--- src/rtl/mode_button_ctrl.sv ---
// mode_button_ctrl
//
// Front-end controller for the clock's shared push-buttons. It synchronises
// and debounces four raw buttons and turns each debounced press into a
// one-cycle pulse. The mode button steps the set_mode bus through
// RUN(00) -> SET_TIME(01) -> SET_ALARM(10) -> SET_DATE(11) -> RUN. The other
// three pulses are forwarded only while a set mode is active. An idle timer
// forces the clock back to RUN when nobody touches a button for a while.
//
// Optional build macro: AUTOREPEAT_EN
//   When defined, button1 and button2 auto-repeat while held in a set mode.
//   HOLD_CYCLES and REPEAT_CYCLES exist only in that build.
//
// Ports:
//   clk          system clock
//   rst_n        asynchronous active-low reset
//   btn_mode_raw raw mode button (asynchronous, active-high)
//   btn1_raw     raw button 1 (asynchronous, active-high)
//   btn2_raw     raw button 2 (asynchronous, active-high)
//   btn3_raw     raw button 3 (asynchronous, active-high)
//   set_mode     current mode: 00 RUN, 01 SET_TIME, 10 SET_ALARM, 11 SET_DATE
//   button1..3   routed one-cycle button pulses (0 in RUN)
//   mode_entry   one-cycle pulse on every set_mode change
//   timeout      one-cycle pulse when the idle timer forces RUN

module mode_button_ctrl #(
    parameter int DEBOUNCE_CYCLES = 16,
    parameter int TIMEOUT_CYCLES  = 1000
`ifdef AUTOREPEAT_EN
    ,
    parameter int HOLD_CYCLES     = 500,
    parameter int REPEAT_CYCLES   = 100
`endif
) (
    input  logic       clk,
    input  logic       rst_n,
    input  logic       btn_mode_raw,
    input  logic       btn1_raw,
    input  logic       btn2_raw,
    input  logic       btn3_raw,
    output logic [1:0] set_mode,
    output logic       button1,
    output logic       button2,
    output logic       button3,
    output logic       mode_entry,
    output logic       timeout
);

    localparam int DB_W = (DEBOUNCE_CYCLES > 2) ? $clog2(DEBOUNCE_CYCLES) : 1;
    localparam int TM_W = (TIMEOUT_CYCLES > 2) ? $clog2(TIMEOUT_CYCLES) : 1;

    localparam logic [1:0] MODE_RUN   = 2'b00;
    localparam logic [1:0] MODE_TIME  = 2'b01;
    localparam logic [1:0] MODE_ALARM = 2'b10;
    localparam logic [1:0] MODE_DATE  = 2'b11;

    // Bit 0 is the mode button, bits 1..3 are buttons 1..3.
    logic [3:0]            raw_vec;
    logic [3:0]            sync1_q, sync1_d;
    logic [3:0]            sync2_q, sync2_d;
    logic [3:0]            deb_q, deb_d;
    logic [3:0]            deb_dly_q, deb_dly_d;
    logic [3:0][DB_W-1:0]  db_cnt_q, db_cnt_d;
    logic [3:0]            pulse_q, pulse_d;
    logic [3:0]            repeat_pulse;

    logic [1:0]            set_mode_q, set_mode_d;
    logic [1:0]            mode_next;
    logic [2:0]            button_q, button_d;
    logic                  mode_entry_q, mode_entry_d;
    logic                  timeout_q, timeout_d;
    logic [TM_W-1:0]       idle_q, idle_d;

    assign raw_vec = {btn3_raw, btn2_raw, btn1_raw, btn_mode_raw};

    // Debounce: the counter only runs while the synchronised level disagrees
    // with the debounced level, so any sample that agrees restarts the count
    // and short glitches never get through.
    always_comb begin
        sync1_d   = raw_vec;
        sync2_d   = sync1_q;
        deb_dly_d = deb_q;
        deb_d     = deb_q;
        db_cnt_d  = '0;
        for (int i = 0; i < 4; i++) begin
            if (sync2_q[i] != deb_q[i]) begin
                if (db_cnt_q[i] == DB_W'(DEBOUNCE_CYCLES - 1)) begin
                    deb_d[i] = sync2_q[i];
                end else begin
                    db_cnt_d[i] = db_cnt_q[i] + DB_W'(1);
                end
            end
        end
        // Only the rising edge of the debounced level produces a pulse.
        pulse_d = (deb_q & ~deb_dly_q) | repeat_pulse;
    end

`ifdef AUTOREPEAT_EN
    localparam int HR_MAX = (HOLD_CYCLES > REPEAT_CYCLES) ? HOLD_CYCLES : REPEAT_CYCLES;
    localparam int HR_W   = (HR_MAX > 2) ? $clog2(HR_MAX) : 1;

    // Index 0 tracks button1, index 1 tracks button2.
    logic [1:0][HR_W-1:0] hold_cnt_q, hold_cnt_d;
    logic [1:0]           repeating_q, repeating_d;
    logic [1:0]           fire;

    // Hold/repeat timing runs off the debounced level: the first extra pulse
    // fires after HOLD_CYCLES of continuous hold, then one per REPEAT_CYCLES.
    always_comb begin
        hold_cnt_d  = hold_cnt_q;
        repeating_d = repeating_q;
        fire        = '0;
        for (int j = 0; j < 2; j++) begin
            if (!deb_q[j + 1]) begin
                hold_cnt_d[j]  = '0;
                repeating_d[j] = 1'b0;
            end else if (!repeating_q[j]) begin
                if (hold_cnt_q[j] == HR_W'(HOLD_CYCLES - 1)) begin
                    fire[j]        = 1'b1;
                    repeating_d[j] = 1'b1;
                    hold_cnt_d[j]  = '0;
                end else begin
                    hold_cnt_d[j] = hold_cnt_q[j] + HR_W'(1);
                end
            end else begin
                if (hold_cnt_q[j] == HR_W'(REPEAT_CYCLES - 1)) begin
                    fire[j]       = 1'b1;
                    hold_cnt_d[j] = '0;
                end else begin
                    hold_cnt_d[j] = hold_cnt_q[j] + HR_W'(1);
                end
            end
        end
    end

    // Repeats are only meaningful while a set mode is active.
    assign repeat_pulse = {1'b0, fire & {2{set_mode_q != MODE_RUN}}, 1'b0};

    always_ff @(posedge clk or negedge rst_n) begin
        if (!rst_n) begin
            hold_cnt_q  <= '0;
            repeating_q <= '0;
        end else begin
            hold_cnt_q  <= hold_cnt_d;
            repeating_q <= repeating_d;
        end
    end
`else
    assign repeat_pulse = '0;
`endif

    // Mode sequencing, button routing and the idle timer. A mode pulse takes
    // priority over both a same-cycle button pulse and a same-cycle timeout.
    always_comb begin
        case (set_mode_q)
            MODE_RUN:   mode_next = MODE_TIME;
            MODE_TIME:  mode_next = MODE_ALARM;
            MODE_ALARM: mode_next = MODE_DATE;
            MODE_DATE:  mode_next = MODE_RUN;
            default:    mode_next = MODE_RUN;
        endcase

        set_mode_d   = set_mode_q;
        mode_entry_d = 1'b0;
        timeout_d    = 1'b0;
        idle_d       = idle_q;

        if (pulse_q[0]) begin
            set_mode_d   = mode_next;
            mode_entry_d = 1'b1;
            idle_d       = '0;
        end else if (set_mode_q != MODE_RUN && idle_q == TM_W'(TIMEOUT_CYCLES - 1)) begin
            set_mode_d   = MODE_RUN;
            mode_entry_d = 1'b1;
            timeout_d    = 1'b1;
            idle_d       = '0;
        end else if (|pulse_q || set_mode_q == MODE_RUN) begin
            idle_d = '0;
        end else begin
            idle_d = idle_q + TM_W'(1);
        end

        if (set_mode_q != MODE_RUN && !pulse_q[0]) begin
            button_d = pulse_q[3:1];
        end else begin
            button_d = 3'b000;
        end
    end

    always_ff @(posedge clk or negedge rst_n) begin
        if (!rst_n) begin
            sync1_q      <= '0;
            sync2_q      <= '0;
            deb_q        <= '0;
            deb_dly_q    <= '0;
            db_cnt_q     <= '0;
            pulse_q      <= '0;
            set_mode_q   <= MODE_RUN;
            button_q     <= '0;
            mode_entry_q <= 1'b0;
            timeout_q    <= 1'b0;
            idle_q       <= '0;
        end else begin
            sync1_q      <= sync1_d;
            sync2_q      <= sync2_d;
            deb_q        <= deb_d;
            deb_dly_q    <= deb_dly_d;
            db_cnt_q     <= db_cnt_d;
            pulse_q      <= pulse_d;
            set_mode_q   <= set_mode_d;
            button_q     <= button_d;
            mode_entry_q <= mode_entry_d;
            timeout_q    <= timeout_d;
            idle_q       <= idle_d;
        end
    end

    assign set_mode   = set_mode_q;
    assign button1    = button_q[0];
    assign button2    = button_q[1];
    assign button3    = button_q[2];
    assign mode_entry = mode_entry_q;
    assign timeout    = timeout_q;

endmodule
--- config.mk ---
export PLATFORM = asap7
export DESIGN_NAME = mode_button_ctrl
export DESIGN_NICKNAME = d
export VERILOG_FILES = /design/src/rtl/mode_button_ctrl.sv
export SDC_FILE = /design/constraint.sdc
export NUM_CORES = 1
export LEC_CHECK = 0
export BUFFER_PORTS_ARGS = -buffer_cell BUFx2_ASAP7_75t_R
export CAP_MARGIN = 20
export CORE_MARGIN = 1
export CORE_UTILIZATION = 67
export CORNER = TC
export CTS_BUF_LIST = BUFx2_ASAP7_75t_R
export DETAILED_ROUTE_END_ITERATION = 12
export GPL_TIMING_DRIVEN = 0
export PLACE_DENSITY = 0.9
export SYNTH_ARGS = -nofsm -noshare
export SYNTH_HDL_FRONTEND = slang
export SYNTH_SLANG_ARGS = --single-unit
--- constraint.sdc ---
# times in ps, capacitances in fF
create_clock -name clk -period 520 [get_ports clk]
set_input_delay 26 -clock clk [delete_from_list [all_inputs] [get_ports clk]]
set_output_delay 26 -clock clk [all_outputs]
set_load 5 [all_outputs]
==> impl_metrics.ini, run 1 <==
[cts]
cts_made_buffers = 5
cts_setup_buffers = 0
clkSinkCount = 53
ctsResizeCount = 0
htreeDepth = 2
cts_buffer_depth = 2
cts_tree = built
cts_root_buf = BUFx2
holdBufCountCts = 12
clk_latency_ps = 59
clk_pin_slew_ps = 48

[sta]
rsz0062_at_grt = no
finalCriticalPeriod_ps = 281.2
tns_ps = 0
post-route-period-util_pct = 54.08
finalSetupViolCount = 0
worst_pin_slew_ps = 224.9
relSlewSlack_pct = 29.72
hold_viol_final = 1
max_freq_ghz = 3.556
finalMaxSlewViolations = 0
whs_ps = -1.516
skew_ps = 7.098

[layout]
fin_cells = 305
drive_above_1_share_pct = 27.63
diodes = 0
post-route-util_pct = 84.23
syn_to_final_growth_pct = 19.48
final_nets = 262

[setup_path]
path_delay_family = simple AND/OR/NAND/NOR gates
startpoint_type = flip-flop
max_stage_delay_ps = 83
cp-end-kind = flip-flop
path_class = flip-flop to flip-flop
path_max_fanout = 5
arrival_ps = 324
crit_chain = OR5x1 > OR4x1 > XOR2x2 > AND2x4
cp_num_buf_inv = 0
required_ps = 563
cp_slowest_cell = DFFASRHQNx1

[power_and_ir_drop]
power.density_nw_per_um2 = 3965
ir_drop_mv = 1.116
totalPowerFinal_uw = 146.1
power.leakage_uw = 0.02204

[placed_design]
place_inst = 285
gp_congestion = 0.5244
post-dp-hpwl_um = 280.7
io_buffers = 12

[route]
via_per_inst = 5.685
antenna_left = 0
route.detailed.drc = 0
first_pass_iters = 3
num_vias = 1734
drt_iter0_markers = 65
avgRoutedWirePerCell_um = 1.334
routed_wl_um = 407

[logic_synthesis]
synth_cell_types = 20
syn_avg_cell_area_um2 = 0.1782
ys_seq_elements = 53
yosysWarnings = 1
syn_area_um2 = 30.84
synthCells = 173
ys_seq_area_share_pct = 65.15

[status]
failed_checks = negative hold slack
outcome = complete, but fails checks

[global_routing]
grt_pass1_wl_um = 691
grt_overflow = 0
grt_pass1_vias = 1628
grt_max_degree = 54
grt_use_total_pct = 7.168

[floorplan]
fp-row-count = 24
dieArea_um2 = 77.16
io-pin-count = 13
fp.dieW_um = 8.784
fp.coreArea_um2 = 43.74
start_util_pct = 70.50
die_h_um = 8.784

[job]
maxCapViolCount = 0

[worst_hold_path]
hp-class = input port to asynchronous set/reset pin
==> worst paths after layout <==
kind	from	end	slack [ps]	depth (start not counted)
max	idle_q[1]	idle_q[8]	239	4
min	rst_n	db_cnt_q[6]	-2	1
max reg2reg	idle_q[1]	idle_q[8]	239	4
min reg2reg	sync1_q[0]	sync2_q[0]	39	1
max in group asynchronous	rst_n	idle_q[8]	468	1
min in group clk	btn1_raw	sync1_q[1]	10	4
==> cell families (layout without fill, tap and decap cells) <==
group / Yosys count / in the layout / synth area share, %
other: 1 / 53 / 0.1418
xor gates and xnor gates: 10 / 10 / 5.201
and+or+nand+nor: 72 / 72 / 20.95
buffers and inverters: 22 / 54 / 3.215
DFF: 53 / 53 / 65.15
AOI/OAI and AO/OA: 15 / 15 / 5.343
==> placed cells by master, fill, tap and decap left out, drive strengths merged <==
cell       Yosys  routed
INV           21      24
OA21           5       5
TIEHI          1      53
OA211          1       1
DFFASRHQN     53      53
OR4            2       2
NAND2         17      17
AND3          17      17
OR3           10      10
XOR2          10      10
BUF            1      30
NOR2           3       3
AND2          15      15
OAI21          8       8
AND5           1       1
AO21           1       1
OR5            1       1
OR2            6       6
==> where the power goes <==
| group | internal [uW] | total, uW | switching [uW] | leakage (uW) |
|---|---|---|---|---|
| clock network | 12.2 | 50.1 | 37.9 | 0.000571 |
| logic | 7.19 | 16.2 | 8.99 | 0.0135 |
| registers | 76.5 | 79.7 | 3.25 | 0.00795 |
| total | 95.9 | 146 | 50.2 | 0.0220 |
==> flip-flops by register name, indices dropped and copies added, names as in the netlist <==
signal / cells
db_cnt_q: 16
idle_q: 10
deb_dly_d: 4
deb_dly_q: 4
pulse_q: 4
sync1_q: 4
sync2_q: 4
button_q: 3
set_mode: 2
mode_entry: 1
timeout: 1
==> synthesized netlist by cell type <==
cell / count / area share, %
AND2x2: 14 / 4.0
AND2x4: 1 / 0.47
AND3x1: 16 / 4.5
AND3x2: 1 / 0.33
AND5x1: 1 / 0.38
AO21x1: 1 / 0.28
BUFx2: 1 / 0.24
DFFASRHQNx1: 53 / 65
INVx1: 21 / 3.0
NAND2x1: 17 / 4.8
NOR2x1: 3 / 0.85
OA211x2: 1 / 0.38
OA21x2: 5 / 1.7
OAI21x1: 8 / 3.0
OR2x2: 6 / 1.7
OR3x1: 10 / 2.8
OR4x1: 2 / 0.66
OR5x1: 1 / 0.38
TIEHIx1: 1 / 0.14
XOR2x2: 10 / 5.2
==> routing by layer <==
metal	routed length, um	part of all wire, %	GRT usage (%)	vias up
M1	-	-	-	661
M2	135	33	14.35	976
M3	228	56	15.29	89
M4	33	8.1	2.788	8
M5	10	2.5	2.694	0
M6	0	0	0	0
M7	0	0	0	-
==> layout make-up <==
type / instances / area [um2]
multi-input cells: 97 / 9.710
clock buffers: 5 / 0.3645
inverters: 21 / 0.9185
flip-flops and latches: 53 / 20.09
fillers: 183 / 6.896
repair buffers: 24 / 1.750
plain buffers: 1 / 0.07290
tie cells: 53 / 2.318
well taps: 48 / 1.400
clock inverters: 3 / 0.2187
==> stage by stage <==
| stage | setup slack (ps) | hold slack, ps | area, um2 |
|---|---|---|---|
| after CTS | 240.0 | 7.235 | 36.84 |
| after global placement | 250.8 | 31.40 | 35.39 |
| final | 238.8 | -1.516 | 36.84 |
| after global routing | 234.5 | 4.912 | 36.84 |
| after detailed placement | 248.1 | 31.46 | 35.39 |
| after floorplan | 258.4 | 4.837 | 33.11 |
Power figures use the tool's default switching activity.
==> inputs of run 2 (changes only) <==
Settings changed: ABC_AREA set to 1, CORE_UTILIZATION 67 to 62, PLACE_DENSITY 0.9 to 0.85.
Clock period 520 ps to 283 ps, I/O delays scaled along.
==> impl_metrics.ini, run 2 <==
[layout]
largest-register = db_cnt_q
drive_above_1_share_pct = 23.13
final_nets = 299
final_cell_mix = 53 x DFFASRHQNx1, 53 x TIEHIx1, 39 x INVx1
reg_top3 = db_cnt_q: 16 flops, idle_q: 10 flops
diodes = 0
largest_reg_flops = 16
fill_cells = 241
syn_to_final_growth_pct = 19.68

[sta]
finalSetupViolCount = 0
worst_pin_slew_ps = 222.0
relSlewSlack_pct = 30.63
finalCriticalPeriod_ps = 237.6
max_freq_ghz = 4.208
post-route-period-util_pct = 83.97
tns_ps = 0
finalMaxSlewViolations = 0
hold_viol_final = 0
skew_ps = 7.683
rsz0062_at_grt = no

[status]
outcome = finished, final reports clean

[logic_synthesis]
synth_area_leaders = DFFASRHQNx1 61%, NOR2x1 5.8%, INVx1 5.1%, AND2x2 4.7%, NAND2x1 4.5%
synthCells = 205
synth_commonest_cells = 53 x DFFASRHQNx1, 39 x INVx1, 22 x NOR2x1
yosysTopAreaCell = DFFASRHQNx1
ys_seq_area_share_pct = 60.54
synth-async-reset-ratio_pct = 100.0
synthFlopType = DFFASRHQNx1
synth_top_area_share_pct = 60.54
ys_seq_elements = 53
syn_area_um2 = 33.18
syn_avg_cell_area_um2 = 0.1619
yosysMostFrequentCell = DFFASRHQNx1
synth_cell_types = 18
yosysWarnings = 1

[global_routing]
grt_pass1_vias = 1740
grt_overflow = 0
grt_pass1_wl_um = 714
grt_max_degree = 54
grt_use_total_pct = 6.317

[worst_hold_path]
hp-class = input port to asynchronous set/reset pin

[setup_path]
worst_r2r_path_depth = 5
cp-end-kind = flip-flop
startpoint_type = flip-flop
path_class = flip-flop to flip-flop
path_max_fanout = 6
required_ps = 321
regToRegStartpoint = set_mode[1]
cp-startpoint = set_mode[1]
arrival_ps = 276

[route]
first_pass_iters = 2
drt_iter0_markers = 120
wl_m3_um = 209
via_per_inst = 5.332
route.detailed.drc = 0
routed_wl_um = 395
num_vias = 1845
antenna_left = 0
routed-wl-m4_um = 33
top_layer_used = M5
wirelength_m2_um = 143
avgRoutedWirePerCell_um = 1.142

[power_and_ir_drop]
p_clk_share_pct = 36.0
power.leakage_uw = 0.02357
totalPowerFinal_uw = 267.5
power.density_nw_per_um2 = 6735
p_int_uw = 173.6
comb_power_share_pct = 10.2
power_switching_uw = 93.88
seqPwrFrac_pct = 53.8
switching_share_pct = 35.10
ir_drop_mv = 1.980

[cts]
htreeDepth = 2
cts_made_buffers = 5
clk_pin_slew_ps = 51
cts_root_buf = BUFx2
cts_buffer_depth = 2
holdBufCountCts = 17
clk_latency_ps = 60
cts_tree = built
ctsResizeCount = 0
cts_setup_buffers = 0
clkSinkCount = 53

[placed_design]
gp_congestion = 0.5287
post-dp-hpwl_um = 288.5
io_buffers = 12

[job]
maxCapViolCount = 0

[floorplan]
fp-row-count = 26
die_h_um = 9.315
io-pin-count = 13
start_util_pct = 65.33
fp.dieW_um = 9.315
fp.coreArea_um2 = 50.80
dieArea_um2 = 86.77
-- run 2: path summary, 6_finish.rpt --
path / slack [ps] / to
setup / recovery: 45 / idle_q[7]
hold / removal: 4 / db_cnt_q[9]
setup reg to reg: 45 / idle_q[7]
hold reg to reg: 45 / sync2_q[0]
max in group asynchronous: 231 / db_cnt_q[3]
min in group clk: 14 / sync1_q[2]
-- run 2: layer usage --
metal	GRT usage, %	vias to the layer above
M1	-	738
M2	13.45	1018
M3	13.21	81
M4	2.532	8
M5	1.811	0
M6	0	0
M7	0	-
-- run 2: final cells by class --
cell class | instances | area (um2) | area share, %
inverters | 41 | 1.881 | 4.736
tie cells | 53 | 2.318 | 5.837
clock buffers | 5 | 0.3645 | 0.9178
flip-flops and latches | 53 | 20.09 | 50.59
well taps | 52 | 1.516 | 3.818
repair buffers | 29 | 2.114 | 5.323
clock inverters | 3 | 0.2624 | 0.6608
multi-input cells | 110 | 11.17 | 28.12
-- run 2: cells by family (layout without fill, tap and decap cells) --
group	Yosys count	in the layout	share of synthesized area [%]
xor gates and xnor gates	6	6	2.900
and+or+nand+nor	81	81	23.59
DFF	53	53	60.54
other	1	53	0.1318
buffers and inverters	41	78	5.668
AOI/OAI and AO/OA	23	23	7.162
-- run 2: stage by stage --
stage / utilization [%] / hold WS, ps / std cells / area [um2] / setup WS, ps
floorplan: - / -7.013 / 257 / 35.46 / 57.54
global placement: 74.51 / 19.52 / 321 / 37.85 / 55.11
detailed placement: 74.51 / 19.61 / 321 / 37.85 / 54.55
CTS: 78.19 / 11.48 / 346 / 39.72 / 45.46
global route: 78.19 / 9.763 / 346 / 39.72 / 36.55
finish: 78.19 / 4.149 / 346 / 39.72 / 45.36
-- run 2: critical path, cell delays in order, from the launching register on --
cell and delay (ps):
DFFASRHQNx1 91, INVx4 15, OAI21x1 24, NOR2x2 25
OAI21x1 36, AOI21x1 22
-- run 2: power groups by stage --
| stage | logic (uW) | clock network [uW] | registers, uW |
|---|---|---|---|
| after floorplan | 16.8 | 0 | 149 |
| after global placement | 22.8 | 0 | 149 |
| after detailed placement | 23.1 | 0 | 149 |
| after CTS | 27.0 | 98.0 | 144 |
| after global routing | 29.0 | 104 | 144 |
| final | 27.2 | 96.4 | 144 |
==> inputs of run 3 (changes only) <==
Settings changed: ABC_AREA 1 to 0, CORE_UTILIZATION 62 to 56, PLACE_DENSITY 0.85 to 0.81.
Clock period 283 ps to 215 ps, I/O delays scaled along.
==> impl_metrics.ini, run 3 (synthesized netlist as in run 1, its figures left out) <==
[status]
outcome = complete, but fails checks
failed_checks = negative setup slack

[layout]
final_nets = 285
syn_to_final_growth_pct = 27.85
largest-register = db_cnt_q
drive_above_1_share_pct = 34.64
post-route-util_pct = 73.64
fin_cells = 334
largest_reg_flops = 16
design_area_um2 = 39.42
final_cell_mix = 53 x DFFASRHQNx1, 53 x TIEHIx1, 32 x BUFx2
reg_top3 = db_cnt_q: 16 flops, idle_q: 10 flops
diodes = 0

[floorplan]
start_util_pct = 57.60
io-pin-count = 13
fp.coreArea_um2 = 53.54
fp.dieW_um = 9.420
dieArea_um2 = 88.74
die_h_um = 9.420
fp-row-count = 27

[placed_design]
io_buffers = 12
place_inst = 291
dpl_cell_area_um2 = 35.81
post-dp-hpwl_um = 268
gp_congestion = 0.5583

[cts]
htreeDepth = 2
cts_root_buf = BUFx2
cts_tree = built
clk_latency_ps = 60
cts_buffer_depth = 2
clk_pin_slew_ps = 47
cts_made_buffers = 5
clkSinkCount = 53

[setup_path]
r2r_end = idle_q[8]
crit_chain = OR5x1 > OR4x1 > XOR2x2 > AND2x4
cp_slowest_cell = DFFASRHQNx1
rrSetupSlack_ps = -29
regToRegStartpoint = idle_q[2]
arrival_ps = 289
path_class = flip-flop to flip-flop
path_max_fanout = 4
worst_r2r_path_depth = 4
path_delay_family = simple AND/OR/NAND/NOR gates
max_stage_delay_ps = 69
cp-end-kind = flip-flop
required_ps = 259
cp_num_buf_inv = 0
startpoint_type = flip-flop

[sta]
hold_viol_final = 0
worst_slack_ps = -29.41
max_freq_ghz = 4.091
post-route-period-util_pct = 113.7
skew_ps = 7.080
finalCriticalPeriod_ps = 244.4
worst_pin_slew_ps = 222.4
finalMaxSlewViolations = 0
finalSetupViolCount = 11
rsz0062_at_grt = yes
relSlewSlack_pct = 30.49
whs_ps = 2.246

[worst_hold_path]
hp-class = input port to asynchronous set/reset pin

[route]
wirelength_m2_um = 148
avgRoutedWirePerCell_um = 1.243
route.detailed.drc = 0
routed-wl-m4_um = 34
via_per_inst = 5.503
first_pass_iters = 2
num_vias = 1838
drt_iter0_markers = 32
routed_wl_um = 415
antenna_left = 0
wl_m3_um = 223

[global_routing]
grt_pass1_vias = 1697
grt_pass1_wl_um = 705
grt_max_degree = 54
grt_use_total_pct = 6.225
grt_overflow = 0

[power_and_ir_drop]
power.density_nw_per_um2 = 9203
ir_drop_mv = 2.425
power.leakage_uw = 0.02705
totalPowerFinal_uw = 362.8

[job]
maxCapViolCount = 0
-- run 3: worst max path at each step --
| stage | slack [ps] | cells after the start | to | start |
|---|---|---|---|---|
| after floorplan | -40 | 4 | idle_q[8] | idle_q[1] |
| after CTS | -28 | 4 | idle_q[8] | idle_q[2] |
| after global placement | -46 | 4 | idle_q[8] | idle_q[1] |
| final | -29 | 4 | idle_q[8] | idle_q[2] |
| after detailed placement | -49 | 4 | idle_q[8] | idle_q[1] |
| after global routing | -32 | 4 | idle_q[8] | idle_q[2] |
-- run 3: timing repair --
action / CTS / global route
pin swaps: 8 / 6
endpoints found under the setup margin: 10 / 14
resized for setup: 3 / 5
setup buffers: 15 / 3
hold buffers: 17 / 0
gates cloned: 0 / 0
endpoints found under the hold margin: 57 / 0
-- run 3: cell type report --
cell class	count	area, um2
Buffer	1	0.08748
Fill cell	263	14.11
Multi-Input combinational cell	97	9.944
Sequential cell	53	20.09
Timing Repair Buffer	47	3.835
Inverter	21	0.9477
Clock buffer	5	0.3645
Tap cell	54	1.575
Clock inverter	3	0.2624
Tie cell	53	2.318
-- run 3: metrics by stage --
stage,setup TNS (ps),setup WS [ps]
after global routing,-210.6,-31.81
after global placement,-142.1,-46.45
after detailed placement,-163.8,-48.86
after floorplan,-90.89,-39.76
final,-153.9,-29.41
after CTS,-130.4,-28.30
-- run 3: where the power goes --
| group | switching (uW) | internal [uW] | leakage (uW) |
|---|---|---|---|
| Combinational | 23.2 | 22.0 | 0.0185 |
| Clock | 94.3 | 31.0 | 0.000648 |
| Sequential | 7.42 | 185 | 0.00795 |
-- run 3: metal layers --
layer	share of wire [%]	track usage, %
M2	36	12.91
M3	54	12.95
M4	8.2	2.189
M5	2.2	2.386
M6	0	0
M7	0	0
